File: config.mk
export PLATFORM = asap7
export DESIGN_NAME = bram_writer
export DESIGN_NICKNAME = d
export VERILOG_FILES = /design/src/rtl/bram_pkg.sv /design/src/rtl/bram_writer_fsm.sv /design/src/rtl/bram_writer.sv
export SDC_FILE = /design/constraint.sdc
export NUM_CORES = 1
export LEC_CHECK = 0
export ABC_AREA = 0
export BUFFER_PORTS_ARGS = -buffer_cell BUFx2_ASAP7_75t_R
export CORE_MARGIN = 2
export CORE_UTILIZATION = 53
export CORNER = WC
export CTS_BUF_LIST = BUFx16f_ASAP7_75t_R
export DETAILED_ROUTE_END_ITERATION = 10
export GPL_TIMING_DRIVEN = 0
export PLACE_DENSITY = 0.81
export SYNTH_ARGS = -nofsm -noshare
export SYNTH_HDL_FRONTEND = slang
export SYNTH_SLANG_ARGS = --single-unit
File: constraint.sdc
# times in ps, capacitances in fF
create_clock -name clk -period 570 [get_ports clk]
set_input_delay 114 -clock clk [delete_from_list [all_inputs] [get_ports clk]]
set_output_delay 114 -clock clk [all_outputs]
set_load 2 [all_outputs]
File: src/rtl/bram_pkg.sv
// Shared BRAM-path definitions: word width and the reader/writer FSM state encodings.
package bram_pkg;

   localparam int BYTE_BITS = 8;

   typedef enum logic [1:0] {
      RD_IDLE,
      RD_TRIG,
      RD_WAIT
   } rd_state_t;

   typedef enum logic [2:0] {
      WR_IDLE,
      WR_SRC_TRIG,
      WR_SRC_WAIT,
      WR_ROOM_WAIT,
      WR_BRAM_TRIG,
      WR_BRAM_WAIT
   } wr_state_t;

endpackage

File: src/rtl/bram_writer_fsm.sv
// Handshake sequencer for the BRAM writer: fetch one word from the producer, then commit it.
//
// state        | meaning
// WR_IDLE      | waiting for the producer to be ready
// WR_SRC_TRIG  | src_trigger asserted for one enabled edge
// WR_SRC_WAIT  | waiting for src_done; latch word when it arrives
// WR_ROOM_WAIT | word held until BRAM is idle and has a free slot
// WR_BRAM_TRIG | bram_trigger asserted for one enabled edge
// WR_BRAM_WAIT | waiting for bram_done; count the word when it arrives
module bram_writer_fsm
   import bram_pkg::*;
(
   input  logic clk,
   input  logic reset,
   input  logic clk_en,
   input  logic is_full,
   input  logic src_rdy,
   input  logic src_done,
   input  logic bram_rdy,
   input  logic bram_done,
   output logic src_trigger,
   output logic bram_trigger,
   output logic latch_data,
   output logic count_inc
);

   wr_state_t state;
   wr_state_t state_nxt;

   always_ff @(posedge clk) begin
      if (reset) begin
         state <= WR_IDLE;
      end else if (clk_en) begin
         state <= state_nxt;
      end
   end

   // Strobes are qualified with clk_en so the datapath needs no gating of its own.
   always_comb begin
      state_nxt    = state;
      src_trigger  = 1'b0;
      bram_trigger = 1'b0;
      latch_data   = 1'b0;
      count_inc    = 1'b0;
      case (state)
         WR_IDLE: begin
            if (src_rdy) state_nxt = WR_SRC_TRIG;
         end
         WR_SRC_TRIG: begin
            src_trigger = 1'b1;
            state_nxt   = WR_SRC_WAIT;
         end
         WR_SRC_WAIT: begin
            if (src_done) begin
               latch_data = clk_en;
               state_nxt  = WR_ROOM_WAIT;
            end
         end
         WR_ROOM_WAIT: begin
            if (bram_rdy && !is_full) state_nxt = WR_BRAM_TRIG;
         end
         WR_BRAM_TRIG: begin
            bram_trigger = 1'b1;
            state_nxt    = WR_BRAM_WAIT;
         end
         WR_BRAM_WAIT: begin
            if (bram_done) begin
               count_inc = clk_en;
               state_nxt = WR_IDLE;
            end
         end
         default: state_nxt = WR_IDLE;
      endcase
   end

endmodule

File: src/rtl/bram_writer.sv
// BRAM write path: pulls words from a producer one at a time and commits them to the BRAM
// controller, holding the word locally and counting completed writes.
module bram_writer
   import bram_pkg::*;
#(
   parameter int DATA_BITS  = BYTE_BITS,
   parameter int COUNT_BITS = 16
) (
   input  logic                  clk,
   input  logic                  reset,
   input  logic                  clk_en,
   input  logic                  is_full,
   input  logic                  src_rdy,
   input  logic                  src_done,
   input  logic [DATA_BITS-1:0]  src_data,
   input  logic                  bram_rdy,
   input  logic                  bram_done,
   output logic                  src_trigger,
   output logic                  bram_trigger,
   output logic [DATA_BITS-1:0]  bram_data,
   output logic [COUNT_BITS-1:0] words_written
);

   logic latch_data;
   logic count_inc;

   bram_writer_fsm u_fsm (
      .clk          (clk),
      .reset        (reset),
      .clk_en       (clk_en),
      .is_full      (is_full),
      .src_rdy      (src_rdy),
      .src_done     (src_done),
      .bram_rdy     (bram_rdy),
      .bram_done    (bram_done),
      .src_trigger  (src_trigger),
      .bram_trigger (bram_trigger),
      .latch_data   (latch_data),
      .count_inc    (count_inc)
   );

   // Counter wraps silently; it is a status value, not a flow-control signal.
   always_ff @(posedge clk) begin
      if (reset) begin
         bram_data     <= '0;
         words_written <= '0;
      end else begin
         if (latch_data) bram_data     <= src_data;
         if (count_inc)  words_written <= words_written + COUNT_BITS'(1);
      end
   end

endmodule
Yosys cells after proc, flatten, opt, wreduce, memory -nomap -nowiden
Cells that the tools add are included.
{"block": "word_totals", "regBits": 27, "out_inout_bits": 26, "elab_cells": 28}
{"block": "classes", "add_sub_neg": 1, "eq_ne": 9, "muxes": 11, "reduce_logical": 4}
{"op": "3-bit one-hot mux with 6 select lines", "n": 1}
{"op": "16-bit by 1-bit adder with 16-bit output (second input constant)", "n": 1}
{"op": "3-bit 2-to-1 mux", "n": 4}
{"op": "3-bit by 2-bit equality test with 1-bit output (second input constant)", "n": 2}
{"op": "3-bit equality test (second input constant)", "n": 2}
{"op": "1-bit 2-to-1 mux", "n": 6}
{"op": "2-bit inequality test (second input constant)", "n": 3}
{"op": "5-bit AND reduction", "n": 1}
{"op": "3-bit by 1-bit equality test with 1-bit output (second input constant)", "n": 1}
{"op": "3-bit logical NOT", "n": 1}
{"op": "2-bit by 1-bit inequality test with 1-bit output (second input constant)", "n": 1}
{"op": "1-bit logical AND", "n": 1}
{"op": "1-bit logical NOT", "n": 1}

Depth between registers and ports, before layout
Gate-level depths: netlist of the first run.
{"block": "logic_depth", "ltp_word": 4, "mapped_depth": 8, "depth_no_buf": 5}

Modules after synthesis
A second synthesis of the first run with hierarchy kept.
{"block": "unflattened", "hier_cells": 176, "hier_area_um2": 20.645}
{"module": "bram_writer", "n_inst": 1, "cells_each": 140, "area_per_inst_um2": 16.680, "seq_area_each_um2": 6.998}
{"module": "bram_writer_fsm", "n_inst": 1, "cells_each": 36, "area_per_inst_um2": 3.966, "seq_area_each_um2": 0.875}

Worst setup path before layout of the first run
OpenSTA, ideal clock, no wires.
{"block": "synth_timing", "path_type": "flip-flop to flip-flop", "startpoint": "register words_written[1]", "endpoint": "register words_written[15]", "setup_time_ps": 29.1, "t_arrival_ps": 399.8, "t_required_ps": 540.9, "path_slack_ps": 141.1, "stages_incl_launch_ff": 6, "period_less_slack_ps": 428.9, "cell_sequence": "DFFHQNx1 > OR4x2 > OR4x1 > OR4x1 > OAI21x1 > AND3x2"}
{"block": "synth_via", "elab_chain_cells": 1}
{"element": "start, declared", "line_no": "bram_writer.sv:21", "text": "output logic [COUNT_BITS-1:0] words_written"}
{"element": "start signal, assigned", "line_no": "bram_writer.sv:49", "text": "if (count_inc) words_written <= words_written + COUNT_BITS'(1);"}
{"element": "16-bit by 1-bit adder with 16-bit output", "line_no": "bram_writer.sv:49"}
No other way between the ends.
A chain may end at the register's enable or synchronous reset.

Worst setup path after layout of the first run
{"block": "layout_timing", "startpoint": "register words_written[1]", "endpoint": "register words_written[14]"}
The elaborated chain is that of the path after synthesis.

==> results.ini, run 1 <==
[status]
outcome=completed

[placed_design]
post-place-cells=251
port-buffer-count=41
hpwl_um=334.6
place_congestion=0.5257

[clocking]
cts_setup_buffers=0
root_buffer=BUFx16f
clock-sinks=27
clk_pin_slew_ps=17
clock_path_buffers=2
cts_resized=0
cts_hold_buf=0
cts_buffers=3
cts_max_level=1
cts_tree=built
clk_latency_ps=51

[route]
drt_wl_total_um=410
firstDrtPassIters=3
drtAntennaViolNets=0
wl_m3_um=203
wl_m2_um=148
drc=0
drt_iter0_drc=23
vias=1498
wl_per_cell_um=1.608
wl_m4_um=43
vias_per_cell=5.875

[worst_setup_path]
end_kind=register
required_ps=619
crit_type=register to register
crit_path_max_fanout=9
rrSetupSlack_ps=122
r2r_end=words_written[14]$_SDFFE_PP0P_
path_cells=OR4x2 > OR4x1 > OR4x1 > OA211x2 > BUFx6f
crit_start=words_written[1]$_SDFFE_PP0P_
ff2ff_path_depth=5
endpoint=words_written[14]$_SDFFE_PP0P_
worstSetupStartpointType=register
r2r_start=words_written[1]$_SDFFE_PP0P_
worst_ep_arrival_time_ps=497
cp_common_cell=OR4x1
max_stage_delay_ps=97
slowest_stage=DFFHQNx1

[floorplan]
io_pins=42
dieArea_um2=104.0
fp.coreArea_um2=36.25
die_w_um=10.20
core.rowCount=22
fp.dieH_um=10.20
start_util_pct=56.19

[sta]
rsz0062_at_grt=false
finalClockSkew_ps=2.744
final_max_slew_viol_count=0
slew_headroom_pct=74.29
fmax_mhz=2233
setup_tns_ps=0
setup_viol=0
finalHoldViolCount=0
post-route-period-util_pct=78.57
fin_crit_ps=447.8
hold_ws_ps=106.0
worstMarginPinSlew_ps=82.27

[global_route]
grt_usage_pct=5.116
grt.overflow.total=0
grt_pass1_wl_um=686
grt_max_degree=16
grt_pass1_vias=1502

[synthesis]
synth.distinct_cells=25
yosys_warnings=1
async_flop_share_pct=0
synthCells=166
avgSynthCellArea_um2=0.1227
yosysSeqAreaShare_pct=38.65
syn-num-nets=182
synth-main-ff-cell=DFFHQNx1
ys_ff_latch=27
syn_area_um2=20.37

[layout]
final_cells=255
drive_above_1_share_pct=48.82
antenna_cells=0
nets=228
fillers=203
area_growth_pct=25.99
utilization_pct=70.80
final_cell_mix=BUFx2, INVx1, DFFHQNx1, NAND2x1, OA211x2
layout_commonest_cell=BUFx2

[hold_path]
min_from=words_written[3]$_SDFFE_PP0P_
hp-class=register to register

[job]
cap_violations=0

[pwr]
powerDensity_nw_per_um2=4090
p_leak_nw=390.1
vdd_drop_max_uv=2175

-- worst max-delay path: cells and delay by family, from the launching register on --
family                 cells  cell delay [ps]
DFF                        1               97
and+or+nand+nor            3              258
buffers and inverters      1               27
AOI/OAI and AO/OA          1               60
-- how the worst min path moves through the flow --
stage                                               end  cells after the start
after floorplan           words_written[3]$_SDFFE_PP0P_                      2
final                     words_written[3]$_SDFFE_PP0P_                      2
after detailed placement  words_written[3]$_SDFFE_PP0P_                      2
after CTS                 words_written[3]$_SDFFE_PP0P_                      2
after global placement    words_written[3]$_SDFFE_PP0P_                      2
after global routing      words_written[3]$_SDFFE_PP0P_                      2
-- sequential cells by signal (all words and copies together), names as in the netlist --
register,flops
bram_data,8
words_written,16
u_fsm.state,3
-- area by class of cell --
type	instances	area [um^2]	share of cell area, %
Timing Repair Buffer	41	2.989	11.65
Clock buffer	3	0.9623	3.750
Multi-Input combinational cell	93	9.798	38.18
Buffer	17	1.400	5.455
Inverter	29	1.298	5.057
Clock inverter	1	0.05832	0.2273
Tap cell	44	1.283	5.000
Sequential cell	27	7.873	30.68
-- power by group --
group	total (mW)	internal, mW	switching (mW)
Combinational	0.0137	0.00690	0.00651
Sequential	0.0471	0.0464	0.000606
Clock	0.0441	0.0289	0.0152
Total	0.105	0.0822	0.0223
-- cells in the mapped netlist, types with 3 or more instances --
| library cell | count | area, um^2 |
|---|---|---|
| AND2x2 | 10 | 0.8748 |
| AND3x1 | 10 | 0.8748 |
| BUFx2 | 14 | 1.021 |
| DFFHQNx1 | 27 | 7.873 |
| INVx1 | 28 | 1.225 |
| NAND2x1 | 15 | 1.312 |
| OA211x2 | 11 | 1.283 |
| OA21x2 | 3 | 0.3062 |
| OAI21x1 | 4 | 0.4666 |
| OR2x2 | 3 | 0.2624 |
| OR3x1 | 10 | 0.8748 |
| OR4x1 | 5 | 0.5103 |
| OR4x2 | 3 | 0.3499 |
| OR5x2 | 4 | 0.5249 |
| XNOR2x1 | 4 | 0.6998 |
| XNOR2x2 | 4 | 0.6415 |
-- per-layer routing --
layer  part of all wire (%)  vias up  GRT usage (%)
M3                       50       79          10.62
M1                        -      621              -
M7                        0        -              0
M4                       10       24          3.240
M5                      3.7        0          1.030
M6                        0        0              0
M2                       36      774          9.916
-- stage by stage --
stage / power (mW) / area (um^2) / setup slack [ps]
floorplan: 0.05857 / 20.37 / 141.1
global placement: 0.06173 / 24.64 / 104.3
detailed placement: 0.06200 / 24.64 / 100.0
CTS: 0.1056 / 25.66 / 125.9
global route: 0.1077 / 25.66 / 113.4
finish: 0.1049 / 25.66 / 122.2
-- cell families (layout without fill, tap and decap cells) --
family          Yosys count  count (layout)  share of synthesized area (%)
compound gates           21              21                          11.95
xor+xnor                  8               8                          6.586
buf+inv                  46              91                          13.24
flops                    27              27                          38.65
simple gates             64              64                          29.56
(Power assumes the default switching activity.)
==> run 2: changes to the inputs <==
==> constraint.sdc (replaced) <==
# times in ps, capacitances in fF
create_clock -name clk -period 450 [get_ports clk]
set_input_delay 90 -clock clk [delete_from_list [all_inputs] [get_ports clk]]
set_output_delay 90 -clock clk [all_outputs]
set_load 2 [all_outputs]
==> run 2 against run 1 <==
Compared with the run above: design area increased by 0.57%; largest cell class unchanged; register-to-register slack got worse by 110 ps; critical path type unchanged; critical endpoint unchanged; hold slack better by 1.0 ps; clock-buffer cell count unchanged.
==> results.ini, run 2 (synthesized netlist as in run 1, its figures left out) <==
[sta]
finalClockSkew_ps=2.572
finalHoldViolCount=0
slew_headroom_pct=74.54
setup_slack_ps=11.79
final_max_slew_viol_count=0
fin_crit_ps=438.2
worstMarginPinSlew_ps=81.49
setup_viol=0
rsz0062_at_grt=false
post-route-period-util_pct=97.38
setup_tns_ps=0
fmax_mhz=2282
hold_ws_ps=107.0

[clocking]
root_buffer=BUFx16f
clk_latency_ps=51
clk_pin_slew_ps=17
cts_buffers=3
clock_path_buffers=2
cts_max_level=1
clock-sinks=27
cts_tree=built

[layout]
multi_input_area_um2=9.798
final_area_um2=25.81
top_regs=words_written (16), bram_data (8), u_fsm.state (3)
layout_commonest_cell=BUFx2
top_register=words_written
regArea_um2=7.873
fillers=202
antenna_cells=0
final_cell_mix=BUFx2, INVx1, DFFHQNx1, NAND2x1, OA211x2
drive_above_1_share_pct=49.30
area_growth_pct=26.70
largest_reg_flops=16
nets=230

[worst_setup_path]
required_ps=499
crit_type=register to register
r2r_start=words_written[3]$_SDFFE_PP0P_
end_kind=register
worstSetupStartpointType=register
crit_path_max_fanout=9
crit_start=words_written[3]$_SDFFE_PP0P_
worst_ep_arrival_time_ps=487

[pwr]
p_sw_share_pct=21.35
combinationalPowerShare_pct=13.0
pwr-share-seq_pct=44.9
power.share.clock_pct=42.1
powerDensity_nw_per_um2=5151
p_sw_uw=28.38
intPower_uw=104.2
vdd_drop_max_uv=2763
p_leak_nw=393.2

[placed_design]
hpwl_um=334.6
placed_area_um2=24.64
place_congestion=0.5257
port-buffer-count=41
place_ws_ps=0.9060

[route]
drtAntennaViolNets=0
firstDrtPassIters=3
vias=1508
vias_per_cell=5.868
drt_wl_total_um=414
wl_per_cell_um=1.611
drc=0
drt_iter0_drc=26

[floorplan]
fp.dieH_um=10.20
dieArea_um2=104.0
start_util_pct=56.19
fp.coreArea_um2=36.25
core.rowCount=22
io_pins=42
die_w_um=10.20

[job]
cap_violations=0

[global_route]
grt_pass1_wl_um=686
grt.overflow.total=0
grt_pass1_vias=1502
grt_usage_pct=5.116
grt_max_degree=16

[hold_path]
min_from=words_written[3]$_SDFFE_PP0P_
hp-class=register to register

[status]
outcome=completed

-- run 2: metal layers --
metal | wire length (um) | track usage, %
M7 | 0 | 0
M6 | 0 | 0
M5 | 15 | 1.030
M4 | 43 | 3.240
M3 | 204 | 10.62
M2 | 150 | 9.916
-- run 2: layout make-up --
type / count / share of cell area, %
multi-input combinational: 93 / 37.97
clock buffer: 3 / 3.729
tap: 44 / 4.972
clock inverter: 1 / 0.2260
inverter: 29 / 5.028
timing repair buffer: 43 / 12.15
sequential: 27 / 30.51
buffer: 17 / 5.424
-- run 2: final timing paths --
path | to | slack, ps | cells after the start
max reg2reg | words_written[14]$_SDFFE_PP0P_ | 12 | 5
max | words_written[14]$_SDFFE_PP0P_ | 12 | 5
min reg2reg | words_written[3]$_SDFFE_PP0P_ | 107 | 2
min | words_written[3]$_SDFFE_PP0P_ | 107 | 2
-- run 2: per-stage QoR --
stage	cells	total power, mW	utilization, %
after floorplan	166	0.07411	-
after global placement	251	0.07810	67.98
after detailed placement	251	0.07843	67.98
after CTS	255	0.1336	70.80
after global routing	257	0.1363	71.20
final	257	0.1329	71.20
-- run 2: timing repair --
action | CTS | global route
hold buffers | 0 | 0
setup endpoints to repair | 0 | 2
setup buffers | 0 | 2
gates resized for setup | 0 | 0
-- run 2: worst max-delay path, cell delays in order, from the launching register on --
cell,delay (ps)
DFFHQNx1,92
OR4x2,96
OR4x1,77
OR4x1,82
OA211x2,60
BUFx6f,27
-- run 2: power by group through the flow --
stage               clock [mW]  sequential (mW)  combinational (mW)
floorplan                    0           0.0611              0.0130
global placement             0           0.0611              0.0170
detailed placement           0           0.0612              0.0173
CTS                     0.0566           0.0597              0.0173
global route            0.0583           0.0597              0.0183
finish                  0.0560           0.0597              0.0173
==> run 3: changes to the inputs <==
--- a/config.mk
+++ b/config.mk
@@ -7,13 +7,15 @@
 export LEC_CHECK = 0
 export ABC_AREA = 0
 export BUFFER_PORTS_ARGS = -buffer_cell BUFx2_ASAP7_75t_R
+export CELL_PAD_IN_SITES_DETAIL_PLACEMENT = 1
+export CELL_PAD_IN_SITES_GLOBAL_PLACEMENT = 2
 export CORE_MARGIN = 2
-export CORE_UTILIZATION = 53
+export CORE_UTILIZATION = 33
 export CORNER = WC
 export CTS_BUF_LIST = BUFx16f_ASAP7_75t_R
 export DETAILED_ROUTE_END_ITERATION = 10
 export GPL_TIMING_DRIVEN = 0
-export PLACE_DENSITY = 0.81
+export PLACE_DENSITY_LB_ADDON = 0.1
 export SYNTH_ARGS = -nofsm -noshare
 export SYNTH_HDL_FRONTEND = slang
 export SYNTH_SLANG_ARGS = --single-unit
==> run 3 against run 2 <==
Compared with the run above: clock power barely moved; register-to-register slack improved by 3 ps; hold slack got worse by 1.6 ps; die area rose by 35%; flip-flop and latch count did not move; design area rose by 1.9%; non-clock buffer count rose by 2; total power barely moved; sequential share of layout area fell by 0.56 points; combinational power barely moved; clock-buffer cell count did not move.
==> results.ini, run 3 (synthesized netlist as in run 1, its figures left out) <==
[worst_setup_path]
crit_path_max_fanout=10
worst_ep_arrival_time_ps=484
required_ps=499
end_kind=register
worstSetupStartpointType=register
ff2ff_path_depth=7
r2r_end=words_written[14]$_SDFFE_PP0P_
rrSetupSlack_ps=15
r2r_start=u_fsm.state[1]$_SDFFE_PP0P_
crit_type=register to register

[route]
vias_per_cell=5.506
wl_m4_um=44
wl_m2_um=163
vias=1492
firstDrtPassIters=2
drtAntennaViolNets=0
drt_wl_total_um=449
wl_per_cell_um=1.657
drc=0
drt_iter0_drc=32
wl_m3_um=219

[placed_design]
hpwl_um=359.7
port-buffer-count=41
place_congestion=0.5564
placed_area_um2=24.99

[sta]
post-route-period-util_pct=96.71
fmax_mhz=2298
worstMarginPinSlew_ps=80.34
final_max_slew_viol_count=0
rsz0062_at_grt=false
setup_viol=0
fin_crit_ps=435.2
finalHoldViolCount=0
slew_headroom_pct=74.89
finalClockSkew_ps=1.991

[layout]
largest_reg_flops=16
top_register=words_written
antenna_cells=0
layout_commonest_cell=BUFx2
area_growth_pct=29.06
final_cell_mix=BUFx2, INVx1, DFFHQNx1, NAND2x1, OA211x2
regArea_um2=7.873
multi_input_area_um2=9.798
drive_above_1_share_pct=49.30
nets=232
top_regs=words_written (16), bram_data (8), u_fsm.state (3)
fillers=410
final_area_um2=26.29

[hold_path]
holdPathStages=2
min_from=words_written[3]$_SDFFE_PP0P_
hold_end=words_written[3]$_SDFFE_PP0P_
hp-class=register to register

[pwr]
p_leak_nw=395.9
vdd_drop_max_uv=1586
pwr-share-seq_pct=44.8
p_sw_uw=28.61
powerDensity_nw_per_um2=5061
combinationalPowerShare_pct=13.0
power.share.clock_pct=42.2
power_uw=133.0
p_sw_share_pct=21.50
intPower_uw=104.0

[status]
outcome=completed

[floorplan]
fp.coreArea_um2=58.79
die_w_um=11.86
start_util_pct=34.65
core.rowCount=28
io_pins=42
fp.dieH_um=11.86
dieArea_um2=140.6

[clocking]
clk_latency_ps=51
cts_hold_buf=0
root_buffer=BUFx16f
clk_pin_slew_ps=17
cts_buffers=3
clock_path_buffers=2
clock-sinks=27
cts_max_level=1
cts_tree=built

[job]
cap_violations=0

[global_route]
grt_usage_pct=3.965
grt_max_degree=15
grt_pass1_vias=1509
grt_pass1_wl_um=718
grt.overflow.total=0

run 3: timing repair:
item | 4_1_cts | 5_1_grt
pin swaps | 1 | 2
setup buffers | 0 | 4
gates cloned | 0 | 0
resized for setup | 0 | 0
setup endpoints to repair | 1 | 3
run 3: through the flow:
| stage | setup slack (ps) | utilization, % | std cells | setup TNS (ps) | hold slack [ps] |
|---|---|---|---|---|---|
| floorplan | 21.07 | - | 166 | 0 | 101.0 |
| detailed placement | -2.543 | 42.51 | 263 | -2.543 | 106.5 |
| finish | 14.82 | 44.72 | 271 | 0 | 105.5 |
| global placement | 3.366 | 42.51 | 263 | 0 | 104.5 |
| CTS | 2.330 | 44.22 | 267 | 0 | 106.8 |
| global route | 1.979 | 44.72 | 271 | 0 | 109.8 |
run 3: final cells by class:
type	count	area share, %
flip-flops and latches	27	29.95
plain buffers	17	5.324
repair buffers	45	12.48
clock buffers	3	3.661
multi-input cells	93	37.27
well taps	56	6.212
inverters	29	4.936
clock inverters	1	0.1664
run 3: metal layers:
layer | GRT usage (%) | vias to the layer above | part of all wire [%]
M6 | 0 | 0 | 0
M3 | 8.269 | 66 | 49
M1 | - | 625 | -
M2 | 7.181 | 774 | 36
M5 | 1.484 | 0 | 4.7
M4 | 2.397 | 27 | 9.8
M7 | 0 | - | 0
run 3: critical path, stage by stage, from the launching register on:
cell      delay [ps]
DFFHQNx1          78
BUFx6f            36
INVx3             18
OR4x1             76
BUFx3             51
OR4x1             83
OA211x2           61
BUFx6f            27
run 3: worst max-delay path by stage:
| stage | slack, ps | depth (start not counted) | startpoint | end |
|---|---|---|---|---|
| final | 15 | 7 | u_fsm.state[1]$_SDFFE_PP0P_ | words_written[14]$_SDFFE_PP0P_ |
| after global routing | 2 | 7 | u_fsm.state[1]$_SDFFE_PP0P_ | words_written[14]$_SDFFE_PP0P_ |
| after CTS | 2 | 5 | words_written[1]$_SDFFE_PP0P_ | words_written[14]$_SDFFE_PP0P_ |
| after detailed placement | -3 | 5 | words_written[1]$_SDFFE_PP0P_ | words_written[15]$_SDFFE_PP0P_ |
| after global placement | 3 | 5 | words_written[1]$_SDFFE_PP0P_ | words_written[15]$_SDFFE_PP0P_ |
| after floorplan | 21 | 5 | words_written[1]$_SDFFE_PP0P_ | words_written[15]$_SDFFE_PP0P_ |
run 3: power by group through the flow:
stage	Sequential, mW	Combinational, mW	Clock, mW
6_report	0.0596	0.0173	0.0561
5_1_grt	0.0596	0.0183	0.0589
4_1_cts	0.0596	0.0176	0.0570
3_5_place_dp	0.0612	0.0175	0
3_3_place_gp	0.0611	0.0172	0
2_1_floorplan	0.0611	0.0130	0
